The PDK used here is ASAP7 with modified .lib files: the timing, capacitance and power values were changed, while the .lef, .gds and wire RC files are unchanged. All results below are for the modified .lib, and differ from what the original PDK gives.

**config.mk**
```make
export PLATFORM = asap7
export DESIGN_NAME = multi_request_unit
export DESIGN_NICKNAME = d
export VERILOG_FILES = /design/src/rtl/request_pkg.sv /design/src/rtl/rr_arbiter.sv /design/src/rtl/multi_request_unit.sv
export SDC_FILE = /design/constraint.sdc
export NUM_CORES = 1
export LEC_CHECK = 0
export BC_NLDM_LIB_FILES = /design/modified/asap7sc7p5t_AO_RVT_FF_nldm_211120.lib /design/modified/asap7sc7p5t_INVBUF_RVT_FF_nldm_220122.lib /design/modified/asap7sc7p5t_OA_RVT_FF_nldm_211120.lib /design/modified/asap7sc7p5t_SIMPLE_RVT_FF_nldm_211120.lib /design/modified/asap7sc7p5t_SEQ_RVT_FF_nldm_220123.lib
export BUFFER_PORTS_ARGS = -buffer_cell BUFx4_ASAP7_75t_R
export CORE_ASPECT_RATIO = 1.25
export CORE_MARGIN = 1
export CORE_UTILIZATION = 45
export CORNER = BC
export DETAILED_ROUTE_END_ITERATION = 6
export PLACE_DENSITY = 0.72
export SYNTH_ARGS = -nofsm -noshare
export SYNTH_HDL_FRONTEND = slang
export SYNTH_SLANG_ARGS = --single-unit
```
**constraint.sdc**
```tcl
# times in ps, capacitances in fF
create_clock -name CLK -period 330 [get_ports CLK]
set_input_delay 49.5 -clock CLK [delete_from_list [all_inputs] [get_ports CLK]]
set_output_delay 49.5 -clock CLK [all_outputs]
set_load 0.5 [all_outputs]
```
**src/rtl/request_pkg.sv**
```systemverilog
//==============================================================================
// Module  : request_pkg
// Brief   : Shared types and helpers for the multi-channel request unit.
// Revision: 1.0
//==============================================================================
`default_nettype none

package request_pkg;

    localparam int MAX_CH = 8;
    localparam int IDX_W  = 3;

    typedef enum logic [1:0] {
        ST_IDLE   = 2'd0,
        ST_REQ    = 2'd1,
        ST_HALTED = 2'd2
    } state_e;

    typedef enum logic {
        REQ_READ  = 1'b0,
        REQ_WRITE = 1'b1
    } req_type_e;

    // One-hot to binary index; callers zero-extend narrower vectors to MAX_CH.
    function automatic logic [IDX_W-1:0] oh2idx(input logic [MAX_CH-1:0] i_oh);
        logic [IDX_W-1:0] w_idx;
        w_idx = '0;
        for (int i = 0; i < MAX_CH; i++) begin
            if (i_oh[i]) w_idx = IDX_W'(i);
        end
        return w_idx;
    endfunction

endpackage

`default_nettype wire

```
**src/rtl/rr_arbiter.sv**
```systemverilog
//==============================================================================
// Module  : rr_arbiter
// Brief   : Combinational round-robin pick of one pending channel, searching
//           upward from the pointer and wrapping to channel 0.
// Revision: 1.0
//==============================================================================
`default_nettype none

module rr_arbiter
    import request_pkg::*;
#(
    parameter int NCH = 2
) (
    input  logic [NCH-1:0]   i_pend,
    input  logic [IDX_W-1:0] i_ptr,
    output logic [NCH-1:0]   o_grant
);

    logic [NCH-1:0] w_mask;
    logic [NCH-1:0] w_hi;
    logic [NCH-1:0] w_src;

    always_comb begin
        w_mask = '0;
        for (int i = 0; i < NCH; i++) begin
            w_mask[i] = (IDX_W'(i) >= i_ptr);
        end
    end

    // Prefer channels at or above the pointer; otherwise wrap to the bottom.
    assign w_hi    = i_pend & w_mask;
    assign w_src   = (|w_hi) ? w_hi : i_pend;
    assign o_grant = w_src & (~w_src + NCH'(1));

endmodule

`default_nettype wire

```
**src/rtl/multi_request_unit.sv**
```systemverilog
//==============================================================================
// Module  : multi_request_unit
// Brief   : Arbitrates per-channel data read/write requests onto a single
//           memory port; optional abort-on-timeout via REQ_TIMEOUT_EN.
// Revision: 1.0
//==============================================================================
`default_nettype none

module multi_request_unit
    import request_pkg::*;
#(
    parameter int NCH     = 2,
    parameter int TMO_CYC = 255,
    parameter int CNT_W   = 8
) (
    input  logic           CLK,
    input  logic           nRST,
    input  logic [NCH-1:0] ren,
    input  logic [NCH-1:0] wen,
    input  logic           halt,
    input  logic           dhit,
    output logic           imemREN,
    output logic           dmemREN,
    output logic           dmemWEN,
    output logic [NCH-1:0] grant,
    output logic [NCH-1:0] done,
    output logic           busy,
    output logic           tmo_err
);

    localparam logic [CNT_W-1:0] c_cnt_max  = '1;
    localparam logic [CNT_W-1:0] c_tmo_last = CNT_W'(TMO_CYC - 1);

    state_e           r_state;
    logic [NCH-1:0]   r_pend;
    req_type_e        r_type [NCH];
    logic [NCH-1:0]   r_grant;
    logic [IDX_W-1:0] r_ptr;
    logic [CNT_W-1:0] r_cnt;
    logic             r_dren;
    logic             r_dwen;
    logic             r_halt_pend;
    logic             r_tmo_err;

    logic             w_in_req;
    logic [NCH-1:0]   w_done;
    logic             w_tmo;
    logic             w_finish;
    logic             w_halt_now;
    logic [NCH-1:0]   w_arb_pend;
    logic [NCH-1:0]   w_arb_grant;
    logic             w_any;
    req_type_e        w_sel_type;
    logic [IDX_W-1:0] w_sel_idx;
    logic [IDX_W-1:0] w_nxt_ptr;
    logic             w_launch;
    logic [NCH-1:0]   w_req_new;
    logic [NCH-1:0]   w_clr;

    assign w_in_req   = (r_state == ST_REQ);
    assign w_done     = w_in_req ? (r_grant & {NCH{dhit}}) : '0;
    assign w_halt_now = halt | r_halt_pend;

`ifdef REQ_TIMEOUT_EN
    // Abort on the edge where the wait counter would reach TMO_CYC.
    assign w_tmo = w_in_req & ~dhit & (r_cnt == c_tmo_last);
`else
    assign w_tmo = 1'b0;
`endif

    assign w_finish = w_in_req & (dhit | w_tmo);
    assign w_clr    = w_finish ? r_grant : '0;

    // The current owner is masked so a completing request never re-wins.
    assign w_arb_pend = w_in_req ? (r_pend & ~r_grant) : r_pend;
    assign w_any      = |w_arb_pend;

    rr_arbiter #(
        .NCH (NCH)
    ) u_rr_arbiter (
        .i_pend  (w_arb_pend),
        .i_ptr   (r_ptr),
        .o_grant (w_arb_grant)
    );

    always_comb begin
        w_sel_type = REQ_READ;
        for (int i = 0; i < NCH; i++) begin
            if (w_arb_grant[i]) w_sel_type = r_type[i];
        end
    end

    assign w_sel_idx = oh2idx(MAX_CH'(w_arb_grant));
    assign w_nxt_ptr = (w_sel_idx == IDX_W'(NCH - 1)) ? '0 : (w_sel_idx + IDX_W'(1));

    assign w_launch  = ~w_halt_now & w_any & ((r_state == ST_IDLE) | w_finish);
    assign w_req_new = (ren | wen) & ~r_pend & ~w_done & {NCH{r_state != ST_HALTED}};

    always_ff @(posedge CLK) begin
        if (!nRST) begin
            r_state     <= ST_IDLE;
            r_pend      <= '0;
            r_grant     <= '0;
            r_ptr       <= '0;
            r_cnt       <= '0;
            r_dren      <= 1'b0;
            r_dwen      <= 1'b0;
            r_halt_pend <= 1'b0;
            r_tmo_err   <= 1'b0;
            for (int i = 0; i < NCH; i++) begin
                r_type[i] <= REQ_READ;
            end
        end else begin
            r_pend <= (r_pend & ~w_clr) | w_req_new;
            for (int i = 0; i < NCH; i++) begin
                if (w_req_new[i]) r_type[i] <= wen[i] ? REQ_WRITE : REQ_READ;
            end

            if (w_in_req && halt) r_halt_pend <= 1'b1;
            if (w_tmo)            r_tmo_err   <= 1'b1;

            if (w_launch) begin
                r_state <= ST_REQ;
                r_grant <= w_arb_grant;
                r_dren  <= (w_sel_type == REQ_READ);
                r_dwen  <= (w_sel_type == REQ_WRITE);
                r_ptr   <= w_nxt_ptr;
                r_cnt   <= '0;
            end else if (w_finish || ((r_state == ST_IDLE) && w_halt_now)) begin
                r_state <= w_halt_now ? ST_HALTED : ST_IDLE;
                r_grant <= '0;
                r_dren  <= 1'b0;
                r_dwen  <= 1'b0;
            end else if (w_in_req && (r_cnt != c_cnt_max)) begin
                r_cnt   <= r_cnt + CNT_W'(1);
            end
        end
    end

    assign imemREN = (r_state != ST_HALTED);
    assign dmemREN = r_dren;
    assign dmemWEN = r_dwen;
    assign grant   = r_grant;
    // A reset cycle never reports completion.
    assign done    = w_done & {NCH{nRST}};
    assign busy    = w_in_req;
    assign tmo_err = r_tmo_err;

endmodule

`default_nettype wire

```
**asap7_excerpts/config.mk**
```make
# Excerpt of asap7/config.mk
# A value set with ?= is a default, which the design's own settings replace.
export DONT_USE_CELLS          = *x1p*_ASAP7* *xp*_ASAP7*
export DONT_USE_CELLS          += SDF* ICG*
export MIN_ROUTING_LAYER       ?= M2
export MIN_CLK_ROUTING_LAYER   ?= M4
export MAX_ROUTING_LAYER       ?= M7
```
**asap7_excerpts/tech.lef**
```lef
# Excerpt of asap7/lef/asap7_tech_1x_201209.lef
LAYER M2
  TYPE ROUTING ;
  DIRECTION HORIZONTAL ;
  WIDTH 0.018 ;
  PITCH 0.045 0.036 ;
END M2
LAYER M3
  TYPE ROUTING ;
  DIRECTION VERTICAL ;
  PITCH 0.036 ;
  WIDTH 0.018 ;
END M3
LAYER M4
  TYPE ROUTING ;
  DIRECTION HORIZONTAL ;
  PITCH 0.048 ;
  WIDTH 0.024 ;
END M4
LAYER M5
  TYPE ROUTING ;
  DIRECTION VERTICAL ;
  PITCH 0.048 ;
  WIDTH 0.024 ;
END M5
LAYER M6
  TYPE ROUTING ;
  DIRECTION HORIZONTAL ;
  PITCH 0.064 ;
  WIDTH 0.032 ;
END M6
LAYER M7
  TYPE ROUTING ;
  DIRECTION VERTICAL ;
  PITCH 0.064 ;
  WIDTH 0.032 ;
  TYPE ROUTING ;
  DIRECTION VERTICAL ;
END M7
# Excerpt of asap7/lef/asap7sc7p5t_28_R_1x_220121a.lef
SITE asap7sc7p5t
  CLASS CORE ;
  SIZE 0.054 BY 0.270 ;
END asap7sc7p5t
```
**asap7_excerpts/setRC.tcl**
```tcl
# Excerpt of asap7/setRC.tcl
# kohm/um and fF/um, for estimates until the routed wires are extracted.
set_layer_rc -layer M2 -resistance 4.62311E-02 -capacitance 1.84542E-01
set_layer_rc -layer M3 -resistance 3.63251E-02 -capacitance 1.53955E-01
set_layer_rc -layer M4 -resistance 2.03083E-02 -capacitance 1.89434E-01
set_layer_rc -layer M5 -resistance 1.93005E-02 -capacitance 1.71593E-01
set_layer_rc -layer M6 -resistance 1.18619E-02 -capacitance 1.76146E-01
set_layer_rc -layer M7 -resistance 1.25311E-02 -capacitance 1.47030E-01
set_wire_rc -signal -resistance 3.23151E-02 -capacitance 1.73323E-01
set_wire_rc -clock -resistance 5.13971E-02 -capacitance 1.44549E-01
```
**asap7_excerpts/modified/cells.lib**
```liberty
/* Modified .lib (not the original ASAP7 values) */
/* An excerpt, not the whole library; the values are the modified ones that the flow read. It holds,
   for a selection of cell families, the type with the most total area after synthesis of the first
   run. Some cells of the worst setup path after layout of the first run are included. Some of that
   path's arcs have their delay table, with only the index points near the path's slews and loads.
   The other tables are samples, cut to their first index points. All files have the units and
   conditions of the first. Everything else is left out. */
/* /design/modified/asap7sc7p5t_AO_RVT_FF_nldm_211120.lib (modified) */
library (asap7sc7p5t_AO_RVT_FF_nldm_211120) {
  delay_model : table_lookup;
  capacitive_load_unit (1,ff);
  leakage_power_unit : "1pW";
  time_unit : "1ps";
  voltage_unit : "1V";
  input_threshold_pct_fall : 50;
  input_threshold_pct_rise : 50;
  nom_voltage : 0.77;
  output_threshold_pct_fall : 50;
  output_threshold_pct_rise : 50;
  slew_lower_threshold_pct_fall : 10;
  slew_lower_threshold_pct_rise : 10;
  slew_upper_threshold_pct_fall : 90;
  slew_upper_threshold_pct_rise : 90;
  lu_table_template (delay_template_7x7_x1) {
    variable_1 : input_net_transition;
    variable_2 : total_output_net_capacitance;
  }
  cell (AO31x2_ASAP7_75t_R) {
    area : 0.23328;
    leakage_power () {
      value : 167.245;
    }
    pin (Y) {
      direction : output;
      function : "(A1 * A2 * A3) + (B)";
      timing () {
        related_pin : "A1";
        timing_sense : positive_unate;
        timing_type : combinational;
        cell_rise (delay_template_7x7_x1) {
          index_1 ("5, 10");
          index_2 ("1.44, 2.88, 5.76");
          values ( \
            "11.0624, 12.9005, 16.0566", \
            "12.0682, 13.9066, 17.0172" \
          );
        }
      }
    }
    pin (A1) {
      direction : input;
      capacitance : 1.57049;
    }
    pin (A2) {
      direction : input;
      capacitance : 1.47024;
    }
    pin (A3) {
      direction : input;
      capacitance : 1.45745;
    }
    pin (B) {
      direction : input;
      capacitance : 1.26488;
    }
  }
}
/* /design/modified/asap7sc7p5t_INVBUF_RVT_FF_nldm_220122.lib (modified) */
library (asap7sc7p5t_INVBUF_RVT_FF_nldm_211120) {
  lu_table_template (delay_template_7x7_x1) {
    variable_1 : input_net_transition;
    variable_2 : total_output_net_capacitance;
  }
  power_lut_template (power_template_7x7_x1) {
    variable_1 : input_transition_time;
    variable_2 : total_output_net_capacitance;
  }
  cell (BUFx4_ASAP7_75t_R) {
    area : 0.10206;
    pin (Y) {
      direction : output;
      function : "A";
      timing () {
        related_pin : "A";
        timing_sense : positive_unate;
        timing_type : combinational;
        cell_rise (delay_template_7x7_x1) {
          index_1 ("5, 10");
          index_2 ("2.88, 5.76, 11.52");
          values ( \
            "15.6094, 17.9299, 21.8433", \
            "16.9588, 19.335, 23.2836" \
          );
        }
      }
    }
    pin (A) {
      direction : input;
      capacitance : 0.715818;
    }
  }
  cell (BUFx6f_ASAP7_75t_R) {
    area : 0.1458;
    leakage_power () {
      value : 323.553;
    }
    pin (Y) {
      direction : output;
      function : "A";
    }
    pin (A) {
      direction : input;
      capacitance : 1.63979;
    }
  }
  cell (INVx1_ASAP7_75t_R) {
    area : 0.04374;
    leakage_power () {
      value : 21.8529;
    }
    pin (Y) {
      direction : output;
      function : "!A";
      timing () {
        related_pin : "A";
        timing_sense : negative_unate;
        timing_type : combinational;
        cell_fall (delay_template_7x7_x1) {
          index_1 ("20, 40");
          index_2 ("2.88, 5.76");
          values ( \
            "9.33329, 13.812", \
            "12.1513, 17.7124" \
          );
        }
      }
      internal_power () {
        related_pin : "A";
        rise_power (power_template_7x7_x1) {
          index_1 ("5, 10, 20");
          index_2 ("0.72, 1.44");
          values ( \
            "0.106158, 0.109332", \
            "0.102211, 0.104122", \
            "0.10359, 0.104336" \
          );
        }
      }
    }
    pin (A) {
      direction : input;
      capacitance : 0.581159;
    }
  }
}
/* /design/modified/asap7sc7p5t_OA_RVT_FF_nldm_211120.lib (modified) */
library (asap7sc7p5t_OA_RVT_FF_nldm_211120) {
  lu_table_template (delay_template_7x7_x1) {
    variable_1 : input_net_transition;
    variable_2 : total_output_net_capacitance;
  }
  cell (OA21x2_ASAP7_75t_R) {
    area : 0.10206;
    leakage_power () {
      value : 101.818;
    }
    pin (Y) {
      direction : output;
      function : "(A1 * B) + (A2 * B)";
      timing () {
        related_pin : "A1";
        timing_sense : positive_unate;
        timing_type : combinational;
        cell_rise (delay_template_7x7_x1) {
          index_1 ("5, 10");
          index_2 ("1.44, 2.88, 5.76");
          values ( \
            "15.6223, 18.15, 22.4796", \
            "17.0821, 19.6103, 23.9366" \
          );
        }
      }
    }
    pin (A1) {
      direction : input;
      capacitance : 0.680193;
    }
    pin (A2) {
      direction : input;
      capacitance : 0.713339;
    }
    pin (B) {
      direction : input;
      capacitance : 0.699953;
    }
  }
}
/* /design/modified/asap7sc7p5t_SIMPLE_RVT_FF_nldm_211120.lib (modified) */
library (asap7sc7p5t_SIMPLE_RVT_FF_nldm_250407) {
  lu_table_template (delay_template_7x7) {
    variable_1 : input_net_transition;
    variable_2 : total_output_net_capacitance;
  }
  power_lut_template (power_template_7x7) {
    variable_1 : input_transition_time;
    variable_2 : total_output_net_capacitance;
  }
  cell (AND2x2_ASAP7_75t_R) {
    area : 0.08748;
    cell_leakage_power : 81.3367;
    leakage_power () {
      value : 81.3367;
    }
    pin (Y) {
      direction : output;
      function : "(A * B)";
      timing () {
        related_pin : "A";
        timing_sense : positive_unate;
        timing_type : combinational;
        cell_rise (delay_template_7x7) {
          index_1 ("5, 10");
          index_2 ("1.44, 2.88");
          values ( \
            "10.4085, 12.1907", \
            "11.1032, 12.8837" \
          );
        }
      }
    }
    pin (A) {
      direction : input;
      capacitance : 0.639046;
    }
    pin (B) {
      direction : input;
      capacitance : 0.652022;
    }
  }
  cell (NAND2x1_ASAP7_75t_R) {
    area : 0.08748;
    cell_leakage_power : 56.2276;
    leakage_power () {
      value : 56.2276;
    }
    pin (Y) {
      direction : output;
      function : "(!A) + (!B)";
      timing () {
        related_pin : "A";
        timing_sense : negative_unate;
        timing_type : combinational;
        cell_rise (delay_template_7x7) {
          index_1 ("5, 10, 20");
          index_2 ("0.72, 1.44");
          values ( \
            "5.58356, 7.02518", \
            "6.76367, 8.2139", \
            "8.8519, 10.5774" \
          );
        }
      }
    }
    pin (A) {
      direction : input;
      capacitance : 1.19767;
    }
    pin (B) {
      direction : input;
      capacitance : 1.19941;
    }
  }
  cell (NOR2x1_ASAP7_75t_R) {
    area : 0.08748;
    cell_leakage_power : 48.6253;
    leakage_power () {
      value : 48.6253;
    }
    pin (Y) {
      direction : output;
      function : "(!A * !B)";
      timing () {
        related_pin : "B";
        timing_sense : negative_unate;
        timing_type : combinational;
        cell_rise (delay_template_7x7) {
          index_1 ("10, 20, 40, 80");
          index_2 ("0.72, 1.44, 2.88");
          values ( \
            "4.70448, 6.03526, 8.47725", \
            "5.836, 7.6176, 10.4758", \
            "7.35194, 9.66771, 13.3997", \
            "9.33882, 12.3708, 17.2976" \
          );
        }
      }
      internal_power () {
        related_pin : "B";
        rise_power (power_template_7x7) {
          index_1 ("5, 10, 20");
          index_2 ("0.72, 1.44");
          values ( \
            "0.361322, 0.369672", \
            "0.352038, 0.358963", \
            "0.350397, 0.353911" \
          );
        }
      }
    }
    pin (A) {
      direction : input;
      capacitance : 1.19838;
    }
    pin (B) {
      direction : input;
      capacitance : 1.21461;
    }
  }
  cell (OR3x1_ASAP7_75t_R) {
    area : 0.08748;
    cell_leakage_power : 94.6487;
    leakage_power () {
      value : 94.6487;
    }
    pin (Y) {
      direction : output;
      function : "(A) + (B) + (C)";
    }
    pin (A) {
      direction : input;
      capacitance : 0.594862;
    }
    pin (B) {
      direction : input;
      capacitance : 0.558;
    }
    pin (C) {
      direction : input;
      capacitance : 0.588104;
    }
  }
  cell (OR4x1_ASAP7_75t_R) {
    area : 0.10206;
    pin (Y) {
      direction : output;
      function : "(A) + (B) + (C) + (D)";
      timing () {
        related_pin : "C";
        timing_sense : positive_unate;
        timing_type : combinational;
        cell_fall (delay_template_7x7) {
          index_1 ("20, 40");
          index_2 ("1.44, 2.88, 5.76");
          values ( \
            "29.0101, 33.4846, 41.0133", \
            "31.9394, 36.4699, 44.0788" \
          );
        }
      }
    }
    pin (A) {
      direction : input;
      capacitance : 0.597806;
    }
    pin (B) {
      direction : input;
      capacitance : 0.558417;
    }
    pin (C) {
      direction : input;
      capacitance : 0.557224;
    }
    pin (D) {
      direction : input;
      capacitance : 0.573703;
    }
  }
  cell (TIELOx1_ASAP7_75t_R) {
    area : 0.04374;
    cell_leakage_power : 1.30807;
    leakage_power () {
      value : 1.30807;
    }
    pin (L) {
      direction : output;
      function : "0";
    }
  }
}
/* /design/modified/asap7sc7p5t_SEQ_RVT_FF_nldm_220123.lib (modified) */
library (asap7sc7p5t_SEQ_RVT_FF_nldm_220123) {
  lu_table_template (delay_template_7x7) {
    variable_1 : input_net_transition;
    variable_2 : total_output_net_capacitance;
  }
  power_lut_template (passive_power_template_7x1) {
    variable_1 : input_transition_time;
  }
  cell (DFFHQNx1_ASAP7_75t_R) {
    area : 0.2916;
    leakage_power () {
      value : 138.642;
    }
    pin (QN) {
      direction : output;
      function : "IQN";
      timing () {
        related_pin : "CLK";
        timing_sense : non_unate;
        timing_type : rising_edge;
        cell_rise (delay_template_7x7) {
          index_1 ("5, 10, 20, 40");
          index_2 ("5.76, 11.52");
          values ( \
            "35.1217, 45.9733", \
            "36.1823, 47.0429", \
            "37.9364, 48.7871", \
            "40.4584, 51.3091" \
          );
        }
      }
    }
    pin (CLK) {
      direction : input;
      capacitance : 0.605532;
      internal_power () {
        when : "(!D * !QN)";
        fall_power (passive_power_template_7x1) {
          index_1 ("5, 10");
          values ( \
            "0.394167, 0.390985" \
          );
        }
      }
    }
    pin (D) {
      direction : input;
      capacitance : 0.720766;
    }
    ff (IQN,IQNN) {
      clocked_on : "CLK";
      next_state : "!D";
    }
  }
}
```
Results with the modified .lib:
== After elaboration in Yosys (flattened, before gate mapping) ==
Memory sizes are Yosys's and may differ from the RTL's.
Index checks and enable logic that the tools add are counted.
Storage, ports and cells
  bits in writable memories: 2
  flip-flop bits (word level): 12
  memories: 1
Operators by class
  reductions and logical operators: 8
  magnitude comparators: 2
  equality and inequality tests: 3
  add/subtract/negate cells: 2
  mux-type cells: 27
  bitwise operators: 26
Memories
  r_type: words 2, width 1, rd ports 2, clocked after Yosys merged registers in 0, write ports 2, RTL line multi_request_unit.sv:36  | req_type_e r_type [NCH];
Operator list (count)
  $mux W1: 19
  $and A2 B2 Y2: 9
  $mux W2: 7
  $not A2 Y2: 5
  $ge A1 B3 Y1 const A: 2
  $reduce_or A2 Y1: 3
  $or A1 B1 Y1: 4
  $or A2 B2 Y2: 2
  $add A3 B1 Y3 const B: 1
  $and A1 B1 Y1: 3
  $eq A3 B1 Y1 const B: 1
  $mux W3: 1
  $not A1 Y1: 3
  $add A2 B1 Y2 const B: 1
  $eq A2 B1 Y1 const B: 1
  $logic_and A1 B1 Y1: 2
  $logic_not A2 Y1: 1
  $ne A2 B2 Y1 const B: 1
  $reduce_bool A2 Y1: 1
  $logic_or A1 B1 Y1: 1

== Depth between registers and ports, before layout ==
Gate-level depths: netlist of the first run.
  depth in word-level cells: 13
  depth in mapped cells: 6

== Cells and area by module ==
From an unflattened synthesis of the first run, not the netlist that was laid out.
Unflattened totals
  cell total of the unflattened synthesis: 79
  area, all modules: 9.769 um2
Modules (own cells, without submodules)
  multi_request_unit: cells each 74, times used 1, area each 9.302 um2
  rr_arbiter: cells each 5, times used 1, area each 0.467 um2

== Least setup slack after synthesis of the first run ==
Ideal clock, no wire load.
  path type: input-to-reg
  start: in dhit
  end: reg r_grant[0], in the netlist grant[0]
  setup slack: 184.8 ps
  arrival: 138.3 ps
  library setup time: 7.0 ps
  stages: 4
  data required time: 323.0 ps
  cell sequence: OAI21x1 OR3x1 OR3x1 OA211x2
On the way
  word-level cells in the longest chain between the ends: 4
  elaborated cells between the ends (all ways): 6
RTL lines
  start: declaration: RTL line multi_request_unit.sv:21  | input logic dhit,
  $and A1 B1 Y1 (*): RTL line multi_request_unit.sv:71  | assign w_finish = w_in_req & (dhit | w_tmo);
  $or A1 B1 Y1: RTL line multi_request_unit.sv:96  | assign w_launch = ~w_halt_now & w_any & ((r_state == ST_IDLE) | w_finish);
  $and A1 B1 Y1: RTL line multi_request_unit.sv:96
  $mux W2 / $reduce_bool A2 Y1 (equally long branches)
  end signal: assignment: RTL line multi_request_unit.sv:124  | r_grant <= w_arb_grant;
  end: declaration: RTL line multi_request_unit.sv:37  | logic [NCH-1:0] r_grant;
Mark *: on every way between the ends. The rest lies on a longest branch, timed or not.
A chain may end at the register's enable or synchronous reset.

== Worst setup path in the final report of the first run ==
  start: reg r_state[1]
  end: out done[1]
On the way
  word-level cells in the longest chain between the ends: 3
RTL lines
  start: declaration: RTL line multi_request_unit.sv:34  | state_e r_state;
  start signal: assignment: RTL line multi_request_unit.sv:130  | r_state <= w_halt_now ? ST_HALTED : ST_IDLE;
  $eq A2 B1 Y1: RTL line multi_request_unit.sv:60  | assign w_in_req = (r_state == ST_REQ);
  $mux W2: RTL line multi_request_unit.sv:61  | assign w_done = w_in_req ? (r_grant & {NCH{dhit}}) : '0;
  $and A2 B2 Y2: RTL line multi_request_unit.sv:145  | assign done = w_done & {NCH{nRST}};
  end: declaration: RTL line multi_request_unit.sv:26  | output logic [NCH-1:0] done,
Every way passes these cells.

== Use of the excerpt's cells after synthesis of the first run ==
Cells by type
  DFFHQNx1: count 12, area 3.499 um2
  NOR2x1: count 7, area 0.612 um2
  INVx1: count 13, area 0.569 um2
  AO31x2: count 2, area 0.467 um2
  AND2x2: count 5, area 0.437 um2
  OR3x1: count 5, area 0.437 um2
  OA21x2: count 4, area 0.408 um2
  BUFx6f: count 2, area 0.292 um2
  OR4x1: count 2, area 0.204 um2
  NAND2x1: count 2, area 0.175 um2
  TIELOx1: count 1, area 0.044 um2
  other types (12): count 26, area 2.858 um2
  all cells: count 81, area 10.002 um2

== Worst setup path after layout of the first run, arc by arc ==
With extracted wires. A load is pins plus wire; the timer also models wire resistance, so a delay can differ from the table's value at that load.
Launch
  path type: reg-to-output
  launch clock arrival: 27.9 ps
Arc by arc
  DFFHQNx1: pins CLK -> QN, transitions rise -> rise, wire delay to the input 0.0 ps, input transition 17.9 ps, fanout 7, output load 7.75 fF, cell delay 41.0 ps
  INVx1: pins A -> Y, transitions rise -> fall, wire delay to the input 0.5 ps, input transition 37.4 ps, fanout 5, output load 4.60 fF, cell delay 14.8 ps
  OR4x1: pins C -> Y, transitions fall -> fall, wire delay to the input 0.5 ps, input transition 20.9 ps, fanout 3, output load 2.93 fF, cell delay 33.7 ps
  NOR2x1: pins B -> Y, transitions fall -> rise, wire delay to the input 0.2 ps, input transition 20.9 ps, fanout 1, output load 0.94 fF, cell delay 6.4 ps
  BUFx4: pins A -> Y, transitions rise -> rise, wire delay to the input 0.1 ps, input transition 8.2 ps, fanout 1, output load 0.66 fF, cell delay 14.7 ps
End of the path
  arrival: 139.8 ps
  data required time: 280.5 ps
  setup slack: 140.7 ps

Results with the modified .lib:
==> results of run 1 <==
-- cell type report --
cell class,count,area [um2],share of cell area [%]
sequential,12,3.499,27.78
multi-input combinational,51,5.453,43.29
timing repair buffer,15,1.531,12.15
clock buffer,4,0.3937,3.125
tie,1,0.04374,0.3472
inverter,13,0.5686,4.514
tap,38,1.108,8.796
-- power by group through the flow --
stage / clock (mW) / sequential (mW) / combinational (mW)
CTS: 0.0350 / 0.0379 / 0.0287
floorplan: 0 / 0.0366 / 0.0257
global route: 0.0372 / 0.0381 / 0.0302
finish: 0.0351 / 0.0378 / 0.0286
global placement: 0 / 0.0388 / 0.0284
detailed placement: 0 / 0.0389 / 0.0286
-- through the flow --
stage	hold slack [ps]	total power [mW]	utilization (%)
after floorplan	34.03	0.06230	-
after global placement	35.11	0.06722	57.21
after detailed placement	35.37	0.06748	57.21
after CTS	35.77	0.1016	59.06
after global routing	37.45	0.1055	59.06
final	35.70	0.1015	59.06
-- per-layer routing --
metal	global-route usage (%)	routed length, um
M2	10.15	61
M6	0	0
M7	0	0
M5	2.043	5
M4	3.184	18
M3	10.94	86
-- registers in the layout, summed over array words and instances (netlist names) --
register	flops
grant	2
dmemWEN	1
r_type	2
r_pend	2
r_state	2
dmemREN	1
r_ptr	1
r_halt_pend	1
-- critical path: cells and delay by family, from the launching register on --
kind,cells,cell delay (ps)
buffers and inverters,2,29
DFF,1,41
and+or+nand+nor,2,40
-- placed cells by master, fill, tap and decap left out, drive strengths merged --
cell type / Yosys / routed
OA31: 1 / 1
OR2: 2 / 2
AND2: 5 / 5
AOI21: 4 / 4
AO31: 2 / 2
OAI22: 1 / 1
DFFHQN: 12 / 12
AND4: 2 / 2
OR3: 5 / 5
BUF: 4 / 19
OA21: 4 / 4
NOR2: 7 / 7
INV: 13 / 13
NAND2: 2 / 2
AND3: 3 / 3
AO21: 4 / 4
OA33: 1 / 1
OAI21: 2 / 2
OA211: 3 / 3
NOR3: 1 / 1
OR4: 2 / 2
TIELO: 1 / 1
-- how the worst max path moves through the flow --
stage / startpoint / endpoint / cells after the start
floorplan: dhit / grant[0] / 4
global placement: dhit / done[1] / 5
detailed placement: dhit / done[1] / 5
CTS: r_state[1] / done[1] / 4
global route: r_state[1] / done[1] / 4
finish: r_state[1] / done[1] / 4
-- cells by family after synthesis --
group,share of synthesized area (%)
AND/OR/NAND/NOR,26.68
AO/OA/AOI/OAI,27.84
other,0.4373
buffers and inverters,10.06
flip-flops,34.99
==> results.md, run 1 <==
- The run finished with clean final reports.
- The distinct cell type count after synthesis is 23.
- The largest fanout on the critical path is 7.
- The switching power total is 0.04482 mW.
- The row count is 19.
- The total of flip-flops plus latches after synthesis is 12.
- Setup violations remaining at the end of the flow were counted as 0.
- The post-detailed-route DRC marker count is 0.
- The signal arrival time at the worst endpoint is 140 ps.
- STA classifies the critical path startpoint as a register.
- The shortest period the worst path allows is 189.3 ps.
- Across all register-to-register paths, the minimum setup slack is 183 ps.
- Dividing the final minimum period by the clock period gives 57.37%.
- The cell count of the worst reg-to-reg path is 4.
- The origin of the worst min-delay path is dmemWEN.
- By count the netlist is led by 13 x INVx1_ASAP7_75t_R, 12 x DFFHQNx1_ASAP7_75t_R, 7 x NOR2x1_ASAP7_75t_R.
- Once placement completed, the tool counted placed cells totaling 130.
- The delay of the slowest cell on the worst path is 41 ps.
- On the final layout, the worst clock skew is 2.490 ps.
- Setup repair after global routing left no endpoint under its margin.
- In this run the cell area of the synthesized design comes to 10.00 um2.
- The final sum of negative setup slack is 0 ps.
- The clock tree from TritonCTS is built.
- The highest clock rate is 5282 MHz.
- The number of hold violations in the final report was 0.
- Walking the worst path, the cells encountered are INVx1 -> OR4x1 -> NOR2x1 -> BUFx4.
- The die span in y is 7.270 um.
- Of all flip-flops after synthesis, the portion carrying an async set or reset was 0%.
- After layout, the worst setup slack is 140.7 ps.
- Buffers added to address setup during post-CTS repair amount to 0.
- The destination of the worst hold path is dmemWEN.
- The cell depth of the worst min-delay path is 2.
- For this run, the number of Yosys warnings is 1.
- For the worst setup path, the data required time is 281 ps.
- The die covers 45.19 um2.
- By instance count, the leading cell after synthesis is INVx1_ASAP7_75t_R.
- The post-synthesis instance total is 81.
- The width of the die is 6.216 um.
- For the worst-skew pair, the clock arrives at the later sink with an insertion delay of 28 ps.
- The routed via count is 699.
- The count of instances resized after the clock tree is built is 0.
- In this run the tool buffered the top-level ports with 15 buffer cells.
- The pre-antenna-repair detailed-routing pass consisted of 3 iterations.
- Internal power comes to 0.05666 mW.
- When the netlist entered floorplanning its net count stood at 89.
- The final layout contains routed wiring with a total length of 171 um.
- The number of levels the H-tree was split into is 1.
- Counting every sink on the clock net gives 12.
- The path type of the worst min-delay path is reg -> reg.
- The most used flip-flop cell after synthesis is DFFHQNx1_ASAP7_75t_R.
- The clock-pin slew on the worst setup and hold paths is 18 ps.
- Yosys attributes the largest share of cell area to DFFHQNx1_ASAP7_75t_R 35%, NOR2x1_ASAP7_75t_R 6.1%, INVx1_ASAP7_75t_R 5.7%, AO31x2_ASAP7_75t_R 4.7%, AOI21x1_ASAP7_75t_R 4.7%.
- The net switching share of the total power is 44.16%.
- The number of global-route vias before repair was 735.
- The critical path's slowest cell is DFFHQNx1_ASAP7_75t_R.
- In this run, the number of DRC markers left after iteration 0 of detailed routing was 11.
- Fill cells in the final layout number 124.
- At the end of the flow, the number of nets in the layout was 105.
- Cells with a size suffix above 1 make up 38.54% of the layout.
- The sequential area share after synthesis is 34.99%.
- The capturing element type of the critical path is a primary output.
- Hold repair after CTS inserted 0 buffers.
- The core region is 21.33 um2.
- The transition time at the pin with the least slew margin is 39.57 ps.
- For this design the top-level I/O count stands at 17.
- Summed over all layers, the global routing overflow is 0.
- The type of the worst setup path is reg -> out.
- The half-perimeter wire length of the detailed placement result is 141.2 um.
- The maximum VDD drop is 2.986 mV.
- The worst pin sits at a relative slew slack of 87.64%.
- For this design the static power due to leakage is 7.409 nW.
- Dividing the detail-routed via count by the number of cells gives 5.216.
- Entering global routing, the biggest net connects 12 pins.
- The total count of max-transition violations in the final report was 0.
- The number of max-cap violations is 0.
- The first global-routing pass estimated 295 um of wire.
- The clock network burns 34.6% of the power.
- The per-instance average area after synthesis is 0.1235 um2.
- The biggest area contributor in the post-synthesis netlist is DFFHQNx1_ASAP7_75t_R.
- Combinational logic is responsible for 28.2% of the overall power.
- The area of placed instances is 12.20 um2.
- After detailed routing, the average wire length per cell comes to 1.276 um.
- The top-area cell type share of the netlist area is 34.99%.
- Once the floorplan was initialized, standard cells occupied 46.89% of the core.
- The critical register-to-register path startpoint is r_state[1].
- In this run, CTS created clock tree buffers numbering 3.
- The count of inserted antenna diode cells is 0.
- Timing analysis after detailed placement gives a worst setup slack of 156.3 ps.
- The area growth from synthesis to layout is 25.95%.
- The finished layout holds 134 standard cells, fillers aside.
- The maximum clock path buffer count is 2.
- Global routing consumed, over all layers together, 5.367% of the routing resources.
- The endpoint identified for the worst register-to-register timing path is grant[0].
- The cell at the root of the clock tree is BUFx2_ASAP7_75t_R.
- The remaining antenna violation count after routing is 0.
- After routing the design area is 12.60 um2.
- Sequential cells account for 37.2% of the total power.
- The global placement routability congestion is 0.5273.
- In this run the power density over the cells is 8056 mW/mm2.
Power figures use the tool's default switching activity.
==> run 2: changes to the inputs <==
PLACE_DENSITY = 0.75   (was 0.72)
clock period = 160 ps   (was 330 ps; I/O delays follow)
Results with the modified .lib:
==> run 2 against run 1 <==
Effect of this change: combinational power up 110%; global-route usage up 0.13 points; register-to-register slack worse by 160 ps; worst setup slack worse by 140 ps; via count up 5.2%; utilization down 0.34 points; non-clock buffer count up 1; flip-flop and latch count unchanged; critical endpoint unchanged; largest power group unchanged; highest routed layer unchanged.
==> results.md, run 2 (synthesis gave the netlist of run 1 again) <==
- The run finished with clean final reports.
- The largest net degree at the start of global routing is 12 (unchanged).
- The transition time at the pin with the least slew margin is 40.20 ps (+0.6355 ps).
- The static leakage is 7.332 nW (-1.0%).
- In this run the clock root is driven by a BUFx2_ASAP7_75t_R.
- The post-detailed-route DRC marker count is 0 (unchanged).
- The post-route standard cell area excluding fillers is 12.52 um2 (-0.58%).
- The largest fanout on the critical path was 7 (unchanged).
- TritonCTS built the clock tree.
- The total routed wirelength was 177 um (+3.5%).
- In the finished design, the share of the clock period the worst path needs comes to 97.89%.
- The number of levels the H-tree was split into is 1 (unchanged).
- The leading cell type in the layout, fill and taps excluded is BUFx4_ASAP7_75t_R.
- The maximum VDD drop came to 5.111 mV (+71%).
- The number of global-route vias before repair came to 753 (+2.4%).
- The count of final setup violators is 0 (unchanged).
- The die span in y is 7.270 um (unchanged).
- The count of input and output buffers was 15 (unchanged).
- The routed via count is 735 (+5.2%).
- The M4 routed wirelength is 10 um (-44%).
- The minimum setup slack after placement is 17.94 ps (-138.4 ps).
- The sink count of the clock tree is 12 (unchanged).
- The clock-pin slew on the worst setup and hold paths is 15 ps (-3 ps).
- The critical path required time is 136 ps (-145 ps).
- The number of buffers added by the clock tree synthesis step was 3 (unchanged).
- Subtracting the final worst setup slack from the clock period gives 156.6 ps.
- The wire length on M2 is 65 um (+6.6%).
- The number of vias per cell was 5.485 (+5.2%).
- The global-route congestion overflow total is 0 (unchanged).
- The M2 track demand over resource is 10.50% (+0.35 points).
- The count of hold buffers inserted by post-cts repair is 0 (unchanged).
- The starting density of the core is 46.89% (unchanged).
- The global-route wire length before repair was 300 um (+1.7%).
- The count of routing violations after the opening detailed-route iteration is 10 (-1).
- The final sum of negative setup slack is 0 ps (unchanged).
- The remaining antenna violation count after routing was 0 (unchanged).
- The path type of the worst min-delay path is in -> reg.
- The area growth from synthesis to final layout is 25.22%.
- The maximum clock path buffer count is 2 (unchanged).
- The global placement routability congestion is 0.4842 (-8.2%).
- The wire length per cell after detailed routing is 1.321 um (+3.5%).
- The count of inserted antenna diode cells is 0 (unchanged).
- The clock skew is 1.685 ps (-0.8055 ps).
- The row count came to 19 (unchanged).
- The width of the die is 6.216 um (unchanged).
- The fraction of the core area covered by cells at the end of the flow was 58.71% (-0.34 points).
- The M4 global-route usage is 2.189% (-1.0 points).
- The power density normalized to cell area is 15,220 mW/mm2 (+89%).
- The worst setup path is captured at a primary output.
- The worst relative slew slack is 87.44% (-0.20 points).
- Setup repair after global routing left no endpoint under its margin.
- The count of fill cells added during filler insertion is 116 (-6.5%).
- In the layout the commonest cells are 15 x BUFx4_ASAP7_75t_R, 13 x INVx1_ASAP7_75t_R, 11 x DFFHQNx1_ASAP7_75t_R.
- The later-pin clock latency in the skew report is 26 ps (-2 ps).
- The signal arrival time at the worst endpoint is 133 ps (-7 ps).
- The core box area is 21.33 um2 (unchanged).
- The M3 track demand over resource in global routing is 11.59% (+0.65 points).
- The number of buffers inserted to repair setup after CTS is 0 (unchanged).
- The number of hold violations in the final report was 0 (unchanged).
- The proportion of layout cells with a drive suffix above 1 came to 39.58% (+1.0 points).
- The setup path with the least slack is of type reg -> out.
- The total count of max-transition violations in the final report came to 0 (unchanged).
- The highest clock rate is 6385 MHz.
- The half-perimeter wire length of the detailed placement result came to 145.9 um (+3.3%).
- The first-pass detailed-route iteration total is 2 (-1).
- The area of placed instances is 12.29 um2 (+0.72%).
- The amount of wire on M3 after detailed routing was 90 um (+4.7%).
- The total global routing track utilization was 5.502% (+0.13 points).
- The count of boundary I/O pins was 17 (unchanged).
- The layer with the highest usage after global routing is M3.
- The number of nets at the end of the flow was 106 (+0.95%).
- The number of max-cap violations is 0 (unchanged).
- The die footprint is 45.19 um2 (unchanged).
- The critical path startpoint category is a register.
- The post-route worst setup slack is 3.376 ps (-137.3 ps).
## run 2: cell count changes in the layout (fill, tap and decap cells not counted)
cell / before / now
DFFHQNx1_ASAP7_75t_R: 12 / 11
BUFx3_ASAP7_75t_R: 0 / 1
BUFx8_ASAP7_75t_R: 1 / 0
DFFHQNx2_ASAP7_75t_R: 0 / 1
## run 2: power breakdown
part	switching, mW	internal (mW)
Combinational	0.0362	0.0238
Sequential	0.0111	0.0673
Clock	0.0394	0.0128
## run 2: routing by layer
layer / part of all wire (%) / vias up
M7: 0 / -
M6: 0 / 0
M5: 5.6 / 0
M4: 5.6 / 15
M3: 51 / 37
M2: 37 / 380
M1: - / 303
## run 2: cell type report
class / count / area (um2) / share of cell area, %
well taps: 38 / 1.108 / 8.848
inverters: 13 / 0.5686 / 4.540
multi-input cells: 51 / 5.453 / 43.54
flip-flops and latches: 12 / 3.514 / 28.06
tie cells: 1 / 0.04374 / 0.3492
repair buffers: 16 / 1.618 / 12.92
clock buffers: 3 / 0.2187 / 1.746
## run 2: metrics by stage
stage	power (mW)	instances	hold WS, ps
3_5_place_dp	0.1402	131	35.86
4_1_cts	0.1913	134	17.25
5_1_grt	0.1990	134	16.73
3_3_place_gp	0.1393	131	35.48
6_report	0.1906	134	17.19
2_1_floorplan	0.1285	81	31.12
## run 2: what timing repair did
action                                  CTS  global route
gates resized for setup                   1             0
endpoints found under the setup margin    1             0
hold endpoints to repair                  0             0
## run 2: final timing paths
| check | from | endpoint | slack, ps | depth (start not counted) |
|---|---|---|---|---|
| hold reg to reg | grant[1] | grant[1] | 36 | 2 |
| setup reg to reg | r_state[0] | dmemREN | 22 | 5 |
| hold / removal | nRST | r_pend[0] | 17 | 2 |
| setup / recovery | r_state[1] | done[1] | 3 | 4 |
## run 2: worst max-delay path, cell delays in order, from the launching register on
cell and delay [ps]:
DFFHQNx2_ASAP7_75t_R 38, INVx1_ASAP7_75t_R 12, OR4x1_ASAP7_75t_R 34, NOR2x1_ASAP7_75t_R 6, BUFx4_ASAP7_75t_R 15
==> run 3: changes to the inputs <==
PLACE_DENSITY = 0.72   (was 0.75)
clock period = 165 ps   (was 160 ps; I/O delays follow)
Results with the modified .lib:
==> run 3 against run 2 <==
Effect of this change: cell count shrank 0.75%; clock skew shrank 0.23 ps; total power shrank 3.7%; combinational power shrank 5.5%; via count shrank 5.0%; worst hold slack gained 0.068 ps; flip-flop and latch count is the same; clock power shrank 2%; count of clock-buffer cells in the layout is the same; utilization shrank 0.41 points; register-to-register slack gained 2 ps; global-route usage shrank 0.34 points; largest power group unchanged.
==> results.md, run 3 (synthesis gave the netlist of run 1 again) <==
- The transition time at the pin with the least slew margin was 39.81 ps (-0.3867 ps).
- The critical path startpoint category is a register.
- The global placement routability congestion is 0.5190 (+7.2%).
- The number of buffers inserted to repair setup after CTS is 0 (unchanged).
- The die footprint is 45.19 um2 (unchanged).
- The detailed router used layers up to and including M5.
- The post-route standard cell area excluding fillers is 12.44 um2 (-0.70%).
- The remaining antenna violation count after routing was 0 (unchanged).
- The flow ran to the end, and the final reports show no timing, DRC or antenna violations.
- The worst relative slew slack was 87.56% (+0.12 points).
- The core box area is 21.33 um2 (unchanged).
- The count of boundary I/O pins is 17 (unchanged).
- The width of the die was 6.216 um (unchanged).
- The critical register-to-register path startpoint is r_state[0].
- The type of the worst setup path is reg -> out.
- The first-pass detailed-route iteration total came to 4 (+2).
- The proportion of layout cells with a drive suffix above 1 is 38.95% (-0.64 points).
- The number of levels the H-tree was split into is 1 (unchanged).
- The starting density of the core came to 46.89% (unchanged).
- On the critical path the largest part of the delay comes from simple AND/OR/NAND/NOR gates.
- The count of routing violations after the opening detailed-route iteration is 8 (-2).
- The sum of buffers and inverters on the critical path is 2 (unchanged).
- The number of max-cap violations was 0 (unchanged).
- The count of hold buffers inserted by post-cts repair is 0 (unchanged).
- The later-pin clock latency in the skew report was 26 ps (about the same).
- The critical path required time is 140 ps (+4 ps).
- The largest fanout on the critical path is 7 (unchanged).
- The clock skew came to 1.455 ps (-0.2298 ps).
- The power density normalized to cell area is 14,760 mW/mm2 (-3.0%).
- The min-delay analysis places its worst path in the category in -> reg.
- The amount of wire on M3 after detailed routing came to 80 um (-11%).
- The count of input and output buffers is 15 (unchanged).
- The largest net degree at the start of global routing came to 12 (unchanged).
- The maximum VDD drop is 5.181 mV (+1.4%).
- The half-perimeter wire length of the detailed placement result is 138.3 um (-5.2%).
- The highest clock rate is 6361 MHz.
- Setup repair after global routing left no endpoint under its margin.
- The number of hold violations in the final report was 0 (unchanged).
- The routed via count is 698 (-5.0%).
- The post-detailed-route DRC marker count came to 0 (unchanged).
- Of the available clock period, the critical path in the final layout requires 95.28%.
- TritonCTS built the clock tree.
- The global-route congestion overflow total came to 0 (unchanged).
- The static leakage came to 7.254 nW (-1.1%).
- The clock-pin slew on the worst setup and hold paths was 15 ps (about the same).
- The capturing element type of the critical path is a primary output.
- The cell at the root of the clock tree is BUFx2_ASAP7_75t_R.
- The top cell types in the final layout, fill and taps aside, are 15 x BUFx4_ASAP7_75t_R, 13 x INVx1_ASAP7_75t_R, 11 x DFFHQNx1_ASAP7_75t_R.
- The critical path starts at r_state[1].
- The startpoint identified for the worst hold timing path is nRST.
- The combined flip-flop and latch cell area came to 3.514 um2 (unchanged).
- The total global routing track utilization is 5.161% (-0.34 points).
- The area of placed instances is 12.20 um2 (-0.71%).
- The final sum of negative setup slack is 0 ps (unchanged).
- The sink count of the clock tree is 12 (unchanged).
- The area of combinational cells with multiple inputs came to 5.453 um2 (unchanged).
- The count of fill cells added during filler insertion came to 126 (+8.6%).
- The count of final setup violators is 0 (unchanged).
- The area growth from synthesis to layout is 24.34%.
- The wire length on M2 is 58 um (-11%).
- The critical path goes through INVx1 -> OR4x1 -> NOR2x1 -> BUFx4.
- The die span in y was 7.270 um (unchanged).
- The number of nets at the end of the flow is 105 (-0.94%).
- The clock period could shrink to 157.2 ps.
- The row count came to 19 (unchanged).
- The count of inserted antenna diode cells came to 0 (unchanged).
- The library cell used most frequently in the layout, excluding fill and tap cells, is BUFx4_ASAP7_75t_R.
- The number of global-route vias before repair came to 723 (-4.0%).
- The total routed wirelength is 165 um (-6.8%).
- The M4 routed wirelength is 18 um (+80%).
- The total count of max-transition violations in the final report is 0 (unchanged).
- The wire length per cell after detailed routing is 1.241 um (-6.1%).
- The critical path's slowest cell is DFFHQNx2_ASAP7_75t_R.
- The maximum clock path buffer count is 2 (unchanged).
- The global-route wire length before repair is 290 um (-3.3%).
- The number of vias per cell is 5.248 (-4.3%).
- The number of buffers added by the clock tree synthesis step is 3 (unchanged).
- The delay of the slowest cell on the worst path was 37 ps (about the same).
- The signal arrival time at the worst endpoint was 132 ps (about the same).
-- run 3: cell types whose count changed in the layout (fill, tap and decap cells not counted) --
| cell | change |
|---|---|
| BUFx3_ASAP7_75t_R | -1 |
-- run 3: final timing paths --
path	end	slack, ps	depth (start not counted)
setup / recovery	done[1]	8	4
hold / removal	r_pend[0]	17	2
setup reg to reg	grant[0]	23	4
hold reg to reg	dmemWEN	36	2
-- run 3: per-stage QoR --
| stage | power, mW | util (%) | hold WS [ps] | std cells | worst slack, ps |
|---|---|---|---|---|---|
| after global routing | 0.1915 | 58.30 | 16.96 | 133 | 3.698 |
| after global placement | 0.1341 | 57.21 | 35.37 | 130 | 19.47 |
| after CTS | 0.1845 | 58.24 | 17.73 | 133 | 2.384 |
| after detailed placement | 0.1345 | 57.21 | 35.38 | 130 | 18.47 |
| final | 0.1836 | 58.30 | 17.26 | 133 | 7.785 |
| after floorplan | 0.1246 | - | 31.87 | 81 | 28.23 |
-- run 3: per-layer routing --
layer | global-route usage (%) | vias up
M2 | 9.937 | 348
M1 | - | 301
M4 | 2.985 | 10
M5 | 2.237 | 0
M6 | 0 | 0
M7 | 0 | -
M3 | 10.22 | 39
-- run 3: power by group --
| group | total [mW] | switching [mW] | internal, mW |
|---|---|---|---|
| Clock | 0.0510 | 0.0386 | 0.0124 |
| Sequential | 0.0759 | 0.0107 | 0.0653 |
| Combinational | 0.0567 | 0.0342 | 0.0224 |
-- run 3: timing repair --
action                                  4_1_cts  5_1_grt
gates resized for setup                       0        1
endpoints found under the setup margin        0        2
hold endpoints to repair                      0        0
-- run 3: cell type report --
type                       count  area share (%)
timing repair buffer          15           12.31
inverter                      13           4.572
clock buffer                   3           1.759
multi-input combinational     51           43.85
sequential                    12           28.25
tie                            1          0.3517
tap                           38           8.910
